$ cat src/rtl/sw_seq_reader.sv
// -----------------------------------------------------------------------------
// sw_seq_reader
// Read-side controller for the Smith-Waterman sequence buffer FIFO. On start it
// pops exactly seq_len symbols and streams them to the systolic PE array on a
// valid/ready interface, tagging the final symbol with out_last and pulsing
// done once that symbol has been accepted downstream.
//
// A 2-entry output buffer decouples the FIFO read strobe from out_ready, so
// fifo_rd never depends combinationally on out_ready yet one symbol per cycle
// still flows when the consumer is always ready.
//
// Optional feature macro: SW_SEQ_READER_ZERO_CHECK_EN
//   defined   : err_unwritten is a sticky flag set whenever a captured symbol
//               is 0x00 (an unwritten FIFO slot); cleared by reset or the next
//               accepted start.
//   undefined : err_unwritten is tied 0.
//
// Ports:
//   clk            clock, rising edge
//   reset          asynchronous active-high reset
//   start          one-cycle start command (honoured in IDLE only)
//   abort          synchronous cancel, any state, highest priority
//   seq_len        symbols to read, sampled on accepted start
//   fifo_empty     FIFO has no unread entry
//   fifo_rdata     FIFO data at current read pointer (combinational)
//   fifo_en        FIFO enable, mirrors fifo_rd
//   fifo_rd        FIFO pop strobe
//   out_valid      out_data holds a symbol
//   out_ready      downstream accept
//   out_data       symbol to PE array
//   out_last       final symbol of the sequence
//   busy           high in RUN and DRAIN
//   done           one-cycle completion pulse
//   err_unwritten  sticky zero-symbol flag
// -----------------------------------------------------------------------------
module sw_seq_reader #(
  parameter int DATA_WIDTH = 8,
  parameter int LEN_WIDTH  = 7
) (
  input  logic                  clk,
  input  logic                  reset,
  input  logic                  start,
  input  logic                  abort,
  input  logic [LEN_WIDTH-1:0]  seq_len,
  input  logic                  fifo_empty,
  input  logic [DATA_WIDTH-1:0] fifo_rdata,
  output logic                  fifo_en,
  output logic                  fifo_rd,
  output logic                  out_valid,
  input  logic                  out_ready,
  output logic [DATA_WIDTH-1:0] out_data,
  output logic                  out_last,
  output logic                  busy,
  output logic                  done,
  output logic                  err_unwritten
);

  typedef enum logic [1:0] {
    S_IDLE  = 2'd0,
    S_RUN   = 2'd1,
    S_DRAIN = 2'd2,
    S_DONE  = 2'd3
  } state_t;

  state_t                r_state;
  state_t                w_state_next;
  logic [LEN_WIDTH-1:0]  r_remain;
  logic [DATA_WIDTH-1:0] r_buf_data [2];
  logic [1:0]            r_buf_last;
  logic                  r_head;
  logic                  r_tail;
  logic [1:0]            r_buf_cnt;
  logic                  w_rd;
  logic                  w_accept;
  logic                  w_start_ok;

  assign out_valid = (r_buf_cnt != 2'd0);
  assign out_data  = r_buf_data[r_head];
  // Gate with valid so a stale tag left in the head slot is never exposed.
  assign out_last  = out_valid & r_buf_last[r_head];
  assign w_accept  = out_valid & out_ready;

  // State register
  always_ff @(posedge clk or posedge reset) begin
    if (reset) begin
      r_state <= S_IDLE;
    end else begin
      r_state <= w_state_next;
    end
  end

  // Next state and control outputs
  always_comb begin
    w_state_next = r_state;
    w_rd         = 1'b0;
    w_start_ok   = 1'b0;
    busy         = 1'b0;
    done         = 1'b0;
    case (r_state)
      S_IDLE: begin
        if (start) begin
          w_start_ok   = 1'b1;
          w_state_next = (seq_len == '0) ? S_DONE : S_RUN;
        end
      end
      S_RUN: begin
        busy = 1'b1;
        // Depends only on registered state and fifo_empty: no out_ready term.
        w_rd = (r_remain != '0) & ~fifo_empty & (r_buf_cnt < 2'd2);
        if (w_rd && (r_remain == LEN_WIDTH'(1))) begin
          w_state_next = S_DRAIN;
        end
      end
      S_DRAIN: begin
        busy = 1'b1;
        if (w_accept && r_buf_last[r_head]) begin
          w_state_next = S_DONE;
        end
      end
      S_DONE: begin
        done         = 1'b1;
        w_state_next = S_IDLE;
      end
      default: w_state_next = S_IDLE;
    endcase
    if (abort) begin
      w_state_next = S_IDLE;
      w_rd         = 1'b0;
      w_start_ok   = 1'b0;
      done         = 1'b0;
    end
  end

  assign fifo_rd = w_rd;
  assign fifo_en = w_rd;

  // Remaining count and 2-entry output buffer
  always_ff @(posedge clk or posedge reset) begin
    if (reset) begin
      r_remain   <= '0;
      r_buf_last <= '0;
      r_head     <= 1'b0;
      r_tail     <= 1'b0;
      r_buf_cnt  <= 2'd0;
      for (int i = 0; i < 2; i++) begin
        r_buf_data[i] <= '0;
      end
    end else if (abort) begin
      r_remain  <= '0;
      r_head    <= 1'b0;
      r_tail    <= 1'b0;
      r_buf_cnt <= 2'd0;
    end else begin
      if (w_start_ok) begin
        r_remain <= seq_len;
      end
      if (w_rd) begin
        r_buf_data[r_tail] <= fifo_rdata;
        r_buf_last[r_tail] <= (r_remain == LEN_WIDTH'(1));
        r_tail             <= ~r_tail;
        r_remain           <= r_remain - LEN_WIDTH'(1);
      end
      if (w_accept) begin
        r_head <= ~r_head;
      end
      // Simultaneous capture and accept leave the occupancy unchanged.
      case ({w_rd, w_accept})
        2'b10:   r_buf_cnt <= r_buf_cnt + 2'd1;
        2'b01:   r_buf_cnt <= r_buf_cnt - 2'd1;
        default: r_buf_cnt <= r_buf_cnt;
      endcase
    end
  end

`ifdef SW_SEQ_READER_ZERO_CHECK_EN
  logic r_err;

  // Start and capture never coincide (capture only happens in RUN).
  always_ff @(posedge clk or posedge reset) begin
    if (reset) begin
      r_err <= 1'b0;
    end else if (w_start_ok) begin
      r_err <= 1'b0;
    end else if (w_rd && (fifo_rdata == '0)) begin
      r_err <= 1'b1;
    end
  end

  assign err_unwritten = r_err;
`else
  assign err_unwritten = 1'b0;
`endif

endmodule

$ cat config.mk
export PLATFORM = asap7
export DESIGN_NAME = sw_seq_reader
export DESIGN_NICKNAME = d
export VERILOG_FILES = /design/src/rtl/sw_seq_reader.sv
export SDC_FILE = /design/constraint.sdc
export NUM_CORES = 1
export LEC_CHECK = 0
export ABC_CLOCK_PERIOD_IN_PS = 340
export BUFFER_PORTS_ARGS = -buffer_cell BUFx2_ASAP7_75t_R
export CAP_MARGIN = 25
export CORE_UTILIZATION = 30
export CORNER = TC
export CTS_CLUSTER_DIAMETER = 5
export DETAILED_ROUTE_END_ITERATION = 8
export REMOVE_ABC_BUFFERS = 1
export SLEW_MARGIN = 10
export SYNTH_ARGS = -nofsm -noshare
export SYNTH_HDL_FRONTEND = slang
export SYNTH_SLANG_ARGS = --single-unit
$ cat constraint.sdc
# times in ps, capacitances in fF
create_clock -name clk -period 340 [get_ports clk]
set_input_delay 68 -clock clk [delete_from_list [all_inputs] [get_ports clk]]
set_output_delay 68 -clock clk [all_outputs]
set_load 1 [all_outputs]
==> qor.csv, run 1 <==
stage;metric;value;unit
setup_path;crit path kind;reg2out;
synth;synth unique cells;37;
sta;Slew Viols, Final;0;
cts;Root Driver;BUFx2;
setup_path;Crit Reg-Reg Endpoint;r_buf_data[8]$_DFFE_PP0P_;
finish;register area;11.8;um^2
finish;area grow syn2layout;23.1;%
cts;clk buf depth;2;
synth;Mapped Area;27.6;um^2
power_and_ir_drop;VDD IR max;2620;uV
finish;most frequent cells in the layout;39 x BUFx2, 31 x DFFASRHQNx1, 31 x TIEHIx1;
synth;instance count of the mapped netlist;203;
synth;Synth warnings;1;
place;DP HPWL;389;um
setup_path;critical path fanouts, max;15;
synth;cell taking the most area after synthesis;DFFASRHQNx1;
sta;Worst Tran Pin Value;95.9;ps
die;Rows;35;
setup_path;critical path endpoint;fifo_en;
sta;FMAX;3.07;GHz
sta;final hold violation count;0;
setup_path;Worst Path Required;272;ps
sta;final setup TNS;0;ps
cts;CTS tree;done;
cts;Reg clk slew, reported paths;30;ps
power_and_ir_drop;Pwr Total;352;uW
finish;antenna cells;0;
setup_path;FF-to-FF setup slack;49;ps
global_routing;global-route wire length before repair;905;um
setup_path;r2r startpoint;r_state[1]$_DFFE_PP0P_;
sta;Setup Viol. Count Final;0;
place;Routability Congestion;0.519;
power_and_ir_drop;LEAKAGE;24.9;nW
global_routing;vias in the first global route;1862;
die;# IOs;36;
finish;Final #Nets;297;
finish;share of layout cells above drive strength 1;40.2;%
flow_run;maximum capacitance violations;0;
die;die height;11.6;um
detailed_routing;drt total wl;555;um
finish;most common cell after layout, fill and taps aside;BUFx2;
sta;RSZ-0062 raised after global routing;no;
detailed_routing;Vias;2077;
detailed_routing;drt drc;0;
global_routing;gr usage total;5.21;%
synth;Post-synth ARST share;100;%
detailed_routing;antenna viol nets, final;0;
detailed_routing;Initial DRT Pass Iterations;3;
synth;Mean Syn Cell Area;0.136;um^2
global_routing;grt total ovfl;0;
min_path;HP Start;fifo_rdata[2];
setup_path;CP startpoint kind;flip-flop;
synth;Main synth FF type;DFFASRHQNx1;
cts;Worst-Skew Late Latency;51;ps
sta;Final Cycle Share;95.7;%
die;area of the core;90.3;um^2
min_path;Hold Crit Class;in2reg;
setup_path;Setup crit start;r_remain[4]$_DFFE_PP0P_;
synth;Synth area leaders;DFFASRHQNx1 43%, OA21x2 11%, NAND2x1 7.0%;
setup_path;Arrival @ worst endpoint;258;ps
sta;Tmin final;326;ps
setup_path;endpoint class of the critical path;primary output;
cts;TritonCTS Buffers;5;
cts;Hold Buf Count CTS;0;
die;Initial Util;30.5;%
sta;Relative slew margins;70.0;%
detailed_routing;WL/cell;1.60;um
die;Die ar.;134;um^2
finish;filler cell count;480;
finish;multi-input logic area;12.6;um^2
cts;clock sinks;31;
detailed_routing;1st-iter DRT viols;42;
sta;Final Skew;4.20;ps
place;I/O Buffers;34;
synth;Seq/Total Area, Yosys;42.6;%
synth;share of the synthesized area in the top cell type;42.6;%
die;Die W;11.6;um
cts;CTS H-tree depth;2;
cts;CTS resizes;0;
synth;#FFs+latches synth;31;
detailed_routing;Vias/cell;6.00;
global_routing;largest net degree at the start of global routing;32;
power_and_ir_drop;Pwr Density;10400;mW/mm^2
run_status;outcome;finished clean;
setup_path;cells on worst reg2reg path;7;
-- cell type report --
class / count / area share [%]
inverter: 30 / 4.16
clock buffer: 7 / 2.19
timing repair buffer: 51 / 11.7
multi-input combinational: 125 / 37.2
tap: 70 / 6.01
tie: 32 / 4.12
sequential: 31 / 34.6
-- worst min path at each step --
| stage | end | cells after the start |
|---|---|---|
| after detailed placement | r_remain[4]$_DFFE_PP0P_ | 1 |
| after CTS | r_buf_data[8]$_DFFE_PP0P_ | 2 |
| after floorplan | r_remain[4]$_DFFE_PP0P_ | 1 |
| final | r_buf_data[10]$_DFFE_PP0P_ | 2 |
| after global routing | r_buf_data[12]$_DFFE_PP0P_ | 2 |
| after global placement | r_remain[4]$_DFFE_PP0P_ | 1 |
-- state kept, by name, indices dropped and copies added, names as in the netlist --
name and flops:
r_tail 1, r_remain 7, r_buf_last 2, r_buf_data 16
r_buf_cnt 2, r_state 2, r_head 1
-- per-stage QoR --
stage | hold WS [ps] | instances | setup slack (ps) | utilization, % | cell area [um^2]
3_5_place_dp | 60.3 | 333 | 42.2 | 36.2 | 32.7
3_3_place_gp | 60.5 | 333 | 45.2 | 36.2 | 32.7
5_1_grt | 32.0 | 346 | 4.25 | 37.6 | 34.0
6_report | 36.2 | 346 | 14.5 | 37.6 | 34.0
4_1_cts | 34.8 | 344 | 1.13 | 37.4 | 33.8
2_1_floorplan | 57.4 | 218 | 19.3 | - | 27.2
-- critical path, stage by stage, from the launching register on --
cell and delay, ps:
DFFASRHQNx1 72, AND4x1 39, AND2x2 31, OR2x6 28
INVx5 13, BUFx2 23
-- cell usage after synthesis (all sizes together) (2+ instances only) --
cell / n
DFFASRHQN: 31
INV: 30
OA21: 30
NAND2: 22
OR3: 17
BUF: 15
AO21: 9
AND2: 7
OA211: 5
AND3: 4
AND4: 4
AO32: 4
AOI21: 4
NOR2: 4
AO221: 3
OAI21: 3
OR2: 2
OR5: 2
-- cells by family (layout without fill, tap and decap cells) --
kind of cell,Yosys count,count (layout),share of synthesized area (%)
other,2,32,0.317
AO/OA/AOI/OAI,58,58,22.4
XOR/XNOR,2,2,1.16
flip-flops,31,31,42.6
buffers and inverters,45,88,11.3
AND/OR/NAND/NOR,65,65,22.3
-- power by group --
part | leakage (nW) | internal, mW | total, mW | switching [mW]
registers | 5.09 | 0.126 | 0.143 | 0.0173
clock network | 0.887 | 0.0370 | 0.0733 | 0.0363
logic | 19.0 | 0.0766 | 0.135 | 0.0587
total | 24.9 | 0.239 | 0.352 | 0.112
-- what timing repair did --
item | 4_1_cts | 5_1_grt
setup buffers | 4 | 2
setup endpoints to repair | 2 | 2
pin swaps | 0 | 1
-- per-layer routing --
layer	GRT usage (%)	wire [um]	vias up
M1	-	-	790
M2	12.2	250	1179
M3	9.59	247	90
M4	2.29	45	18
M5	1.48	11	0
M6	0	0	0
M7	0	0	-
(Power assumes the default switching activity.)
==> inputs of run 2 (changes only) <==
--- a/config.mk
+++ b/config.mk
@@ -5,7 +5,7 @@
 export SDC_FILE = /design/constraint.sdc
 export NUM_CORES = 1
 export LEC_CHECK = 0
-export ABC_CLOCK_PERIOD_IN_PS = 340
+export ABC_CLOCK_PERIOD_IN_PS = 373
 export BUFFER_PORTS_ARGS = -buffer_cell BUFx2_ASAP7_75t_R
 export CAP_MARGIN = 25
 export CORE_UTILIZATION = 30
==> constraint.sdc (replaced) <==
# times in ps, capacitances in fF
create_clock -name clk -period 373 [get_ports clk]
set_input_delay 74.6 -clock clk [delete_from_list [all_inputs] [get_ports clk]]
set_output_delay 74.6 -clock clk [all_outputs]
set_load 1 [all_outputs]
==> run 2 against run 1 <==
Compared with the run above:
- non-clock buffer count is 9 lower
- power is 9.4% lower
- sequential power is 7% lower
- setup slack worse by 5.1 ps
- sequential share of layout area is 0.82 points higher
- global-route usage is 0.21 points lower
- via count is 3.9% lower
- clock skew is 0.28 ps higher
- die area stayed put
- design area is 2.3% lower
- critical path type unchanged
- highest routed layer unchanged
==> qor.csv, run 2 (synthesized netlist as in run 1, its figures left out) <==
stage;metric;value;unit
run_status;outcome;finished clean;
detailed_routing;antenna viol nets, final;0;
power_and_ir_drop;Pint;216;uW
cts;Reg clk slew, reported paths;29;ps
power_and_ir_drop;Pwr Density;9600;mW/mm^2
finish;Final #Nets;288;
min_path;Hold Crit Class;in2reg;
setup_path;crit path kind;reg2out;
global_routing;gr usage total;4.99;%
setup_path;Arrival @ worst endpoint;289;ps
sta;Worst Tran Pin Value;98.2;ps
sta;Relative slew margins;69.3;%
finish;most common cell after layout, fill and taps aside;BUFx2;
global_routing;vias in the first global route;1872;
detailed_routing;Initial DRT Pass Iterations;4;
setup_path;CP startpoint kind;flip-flop;
finish;cell area after layout;33.2;um^2
cts;clk buf depth;2;
finish;Non-Filler Instances;337;
die;Rows;35;
finish;max FFs per register;16;
detailed_routing;1st-iter DRT viols;97;
sta;FMAX;2.75;GHz
sta;Final Cycle Share;97.5;%
power_and_ir_drop;Combinational Power Share;37.1;%
sta;Slew Viols, Final;0;
sta;final hold slack;42.3;ps
power_and_ir_drop;LEAKAGE;23.5;nW
setup_path;highest-delay cell along the critical path;DFFASRHQNx1;
place;Routability Congestion;0.516;
sta;RSZ-0062 raised after global routing;no;
finish;filler cell count;489;
die;# IOs;36;
detailed_routing;uppermost routed layer;M5;
detailed_routing;Vias;1997;
finish;share of layout cells above drive strength 1;38.2;%
setup_path;endpoint class of the critical path;primary output;
sta;Setup Viol. Count Final;0;
die;die height;11.6;um
detailed_routing;drt drc;0;
power_and_ir_drop;sequential share of power;41.7;%
sta;Tmin final;364;ps
power_and_ir_drop;Net Switching;102;uW
finish;area grow syn2layout;20.2;%
global_routing;global-route wire length before repair;884;um
setup_path;critical path's top delay family;simple AND/OR/NAND/NOR gates;
setup_path;critical path fanouts, max;15;
global_routing;largest net degree at the start of global routing;32;
sta;final setup TNS;0;ps
cts;clock sinks;31;
place;Cells after DPL;328;
die;area of the core;90.3;um^2
setup_path;Worst Path Required;298;ps
cts;Post-CTS Repair Setup Buffers;0;
detailed_routing;M3 WL post-DR;241;um
finish;antenna cells;0;
power_and_ir_drop;Sw Share;32.1;%
die;Die ar.;134;um^2
setup_path;crit-path max cell delay;88;ps
detailed_routing;Vias/cell;5.93;
detailed_routing;wl on M2;230;um
cts;CTS H-tree depth;2;
cts;Hold Buf Count CTS;0;
cts;CTS tree;done;
power_and_ir_drop;clock share of power;21.2;%
die;Die W;11.6;um
detailed_routing;drt total wl;530;um
die;Initial Util;30.5;%
global_routing;grt total ovfl;0;
setup_path;Crit path buffers/inverters;3;
cts;TritonCTS Buffers;5;
power_and_ir_drop;Pwr Total;318;uW
finish;most frequent cells in the layout;39 x BUFx2, 31 x DFFASRHQNx1, 31 x TIEHIx1;
place;DP HPWL;380;um
place;I/O Buffers;34;
finish;top flop regs;r_buf_data: 16 flops, r_remain: 7 flops;
flow_run;maximum capacitance violations;0;
sta;final hold violation count;0;
finish;Top reg by flops;r_buf_data;
detailed_routing;M4 wire length;50;um
cts;Root Driver;BUFx2;
sta;Final Skew;4.49;ps
detailed_routing;WL/cell;1.57;um
cts;CTS resizes;0;
place;Post-DP Area;32.3;um^2
cts;Worst-Skew Late Latency;51;ps
power_and_ir_drop;VDD IR max;2240;uV
setup_path;cell breakdown of the critical path;INVx2 -> OR5x1 -> OR2x6 -> INVx5 -> BUFx2;
[run 2: cell count changes in the layout (fill, tap and decap cells not counted)]
cell   change
BUFx3      -9
[run 2: path summary, 6_finish.rpt]
path / depth (start not counted) / end / slack, ps / startpoint
max reg2reg: 7 / r_buf_data[8]$_DFFE_PP0P_ / 60 / r_buf_cnt[1]$_DFFE_PP0P_
min: 2 / r_state[1]$_DFFE_PP0P_ / 42 / abort
max: 5 / fifo_en / 9 / r_buf_cnt[1]$_DFFE_PP0P_
min in group asynchronous: 3 / r_remain[4]$_DFFE_PP0P_ / 53 / reset
min reg2reg: 1 / r_remain[4]$_DFFE_PP0P_ / 60 / r_remain[4]$_DFFE_PP0P_
max in group asynchronous: 3 / r_buf_data[9]$_DFFE_PP0P_ / 288 / reset
[run 2: worst register-to-register path, stage delays in order (launching register included)]
cell,delay (ps)
DFFASRHQNx1,88
INVx2,16
OR5x1,50
BUFx3,29
OR3x1,30
BUFx3,35
NAND2x1,27
OA21x2,23
[run 2: cell type report]
type	instances	area, um^2	share of cell area (%)
timing repair buffer	42	3.18	9.58
sequential	31	11.8	35.4
clock buffer	7	0.744	2.24
multi-input combinational	125	12.6	38.1
tie	32	1.40	4.22
inverter	30	1.41	4.26
tap	70	2.04	6.15
[run 2: per-stage QoR]
step                      setup WS (ps)  util, %
after floorplan                    52.3        -
after global placement             55.1     35.7
after detailed placement           53.1     35.7
after CTS                          1.94     36.5
after global routing              0.699     36.7
final                              9.36     36.7
[run 2: layer usage]
| metal | track usage [%] | vias up |
|---|---|---|
| M1 | - | 772 |
| M2 | 12.3 | 1130 |
| M3 | 9.02 | 82 |
| M4 | 2.32 | 13 |
| M5 | 0.985 | 0 |
| M6 | 0 | 0 |
| M7 | 0 | - |
[run 2: power by group through the flow]
stage | Sequential (mW) | Clock, mW | Combinational, mW
final | 0.133 | 0.0676 | 0.118
after global routing | 0.134 | 0.0715 | 0.125
after CTS | 0.133 | 0.0685 | 0.117
after detailed placement | 0.136 | 0 | 0.117
after global placement | 0.136 | 0 | 0.116
after floorplan | 0.134 | 0 | 0.0900
==> inputs of run 3 (changes only) <==
==> constraint.sdc (replaced) <==
# times in ps, capacitances in fF
create_clock -name clk -period 373 [get_ports clk]
set_input_delay 37.3 -clock clk [delete_from_list [all_inputs] [get_ports clk]]
set_output_delay 37.3 -clock clk [all_outputs]
set_load 1 [all_outputs]
==> run 3 against run 2 <==
Compared with the run above:
- global-route usage is 0.090 points lower
- critical path depth stayed put
- first-iteration DRC count is 14% lower
- hold slack worse by 38 ps
- design area is 0.66% lower
- combinational power hardly changed
- critical path type unchanged
==> qor.csv, run 3 (synthesized netlist as in run 1, its figures left out) <==
stage;metric;value;unit
run_status;outcome;finished clean;
sta;Slew Viols, Final;0;
min_path;WHS Path Cells;2;
place;Post-DP Area;32.1;um^2
global_routing;grt total ovfl;0;
finish;share of layout cells above drive strength 1;37.7;%
setup_path;crit path kind;reg2out;
die;Die W;11.6;um
setup_path;CP startpoint kind;flip-flop;
setup_path;Worst Path Required;336;ps
detailed_routing;1st-iter DRT viols;83;
detailed_routing;Initial DRT Pass Iterations;2;
place;DP HPWL;378;um
cts;Reg clk slew, reported paths;30;ps
finish;multi-input logic area;12.6;um^2
die;area of the core;90.3;um^2
place;I/O Buffers;34;
sta;Final Skew;5.10;ps
detailed_routing;drt total wl;525;um
finish;register area;11.8;um^2
finish;filler cell count;490;
sta;Tmin final;353;ps
place;Routability Congestion;0.518;
setup_path;Arrival @ worst endpoint;316;ps
finish;max FFs per register;16;
finish;cell area after layout;33.0;um^2
finish;Top reg by flops;r_buf_data;
cts;TritonCTS Buffers;5;
detailed_routing;WL/cell;1.57;um
sta;final setup TNS;0;ps
setup_path;endpoint class of the critical path;primary output;
die;die height;11.6;um
power_and_ir_drop;VDD IR max;2470;uV
min_path;Hold Crit Class;in2reg;
setup_path;FF-to-FF setup slack;62;ps
sta;FMAX;2.83;GHz
global_routing;gr usage total;4.90;%
finish;top flop regs;r_buf_data: 16 flops, r_remain: 7 flops;
cts;Worst-Skew Late Latency;53;ps
setup_path;Crit Reg-Reg Endpoint;r_buf_data[11]$_DFFE_PP0P_;
finish;Final #Nets;285;
min_path;HP Start;abort;
detailed_routing;drt drc;0;
power_and_ir_drop;Pwr Density;9610;mW/mm^2
flow_run;maximum capacitance violations;0;
cts;CTS H-tree depth;2;
cts;CTS tree;done;
setup_path;cells on worst reg2reg path;6;
setup_path;critical path fanouts, max;15;
cts;clock sinks;31;
cts;Post-CTS Repair Setup Buffers;0;
sta;final hold slack;4.21;ps
power_and_ir_drop;LEAKAGE;23.0;nW
global_routing;largest net degree at the start of global routing;32;
global_routing;vias in the first global route;1806;
sta;RSZ-0062 raised after global routing;no;
finish;antenna cells;0;
cts;clk buf depth;2;
sta;final hold violation count;0;
global_routing;global-route wire length before repair;854;um
detailed_routing;Vias/cell;5.85;
finish;area grow syn2layout;19.5;%
detailed_routing;Vias;1959;
detailed_routing;antenna viol nets, final;0;
sta;Relative slew margins;70.2;%
sta;Final Cycle Share;94.7;%
cts;CTS resizes;0;
finish;most common cell after layout, fill and taps aside;BUFx2;
die;Initial Util;30.5;%
cts;Hold Buf Count CTS;0;
min_path;Hold Path End;r_state[1]$_DFFE_PP0P_;
sta;Setup Viol. Count Final;0;
setup_path;r2r startpoint;r_buf_cnt[1]$_DFFE_PP0P_;
sta;Worst Tran Pin Value;95.3;ps
die;Rows;35;
die;# IOs;36;
die;Die ar.;134;um^2
finish;most frequent cells in the layout;40 x BUFx2, 31 x DFFASRHQNx1, 31 x TIEHIx1;
cts;Root Driver;BUFx2;
==> run 3: final cells by class <==
type                            count  area share (%)
Clock buffer                        7            2.17
Tie cell                           32            4.25
Multi-Input combinational cell    125            38.4
Tap cell                           70            6.19
Inverter                           30            4.29
Sequential cell                    31            35.7
Timing Repair Buffer               39            8.81
Clock inverter                      1           0.265
==> run 3: stage by stage <==
step                setup WS, ps  power [mW]  std cells  utilization (%)
floorplan                   52.3       0.224        218                -
global placement            74.4       0.251        326             35.5
detailed placement          68.5       0.252        326             35.5
CTS                         19.6       0.319        334             36.4
global route                4.79       0.330        335             36.5
finish                      19.8       0.317        335             36.5
==> run 3: power by group <==
part	total (mW)	leakage (nW)	internal, mW	switching, mW
Combinational	0.116	17.0	0.0665	0.0493
Sequential	0.133	5.09	0.114	0.0182
Clock	0.0683	0.921	0.0327	0.0356
Total	0.317	23.0	0.214	0.103
==> run 3: routing by layer <==
metal  vias to the layer above  share of wire [%]  GRT usage, %  wire, um
M1                         767                  -             -         -
M2                        1086                 44          12.2       233
M3                          92                 43          8.36       228
M4                          14                9.5          2.32        50
M5                           0                2.5          1.42        13
M6                           0                  0             0         0
M7                           -                  0             0         0
==> run 3: worst max-delay path by stage <==
stage	startpoint	endpoint	slack (ps)	cells past startpoint
final	r_buf_cnt[1]$_DFFE_PP0P_	fifo_rd	20	5
after global routing	r_buf_cnt[1]$_DFFE_PP0P_	fifo_en	5	5
after CTS	r_buf_cnt[1]$_DFFE_PP0P_	fifo_rd	20	5
after detailed placement	r_buf_cnt[1]$_DFFE_PP0P_	r_buf_data[12]$_DFFE_PP0P_	69	6
after global placement	r_buf_cnt[1]$_DFFE_PP0P_	r_buf_data[8]$_DFFE_PP0P_	74	6
after floorplan	r_state[1]$_DFFE_PP0P_	r_buf_data[10]$_DFFE_PP0P_	52	5
==> run 3: worst max-delay path, stage by stage (launching register included) <==
cell and delay, ps:
DFFASRHQNx1 89, INVx2 14, OR5x1 67, OR2x6 48
INVx5 19, BUFx2 23
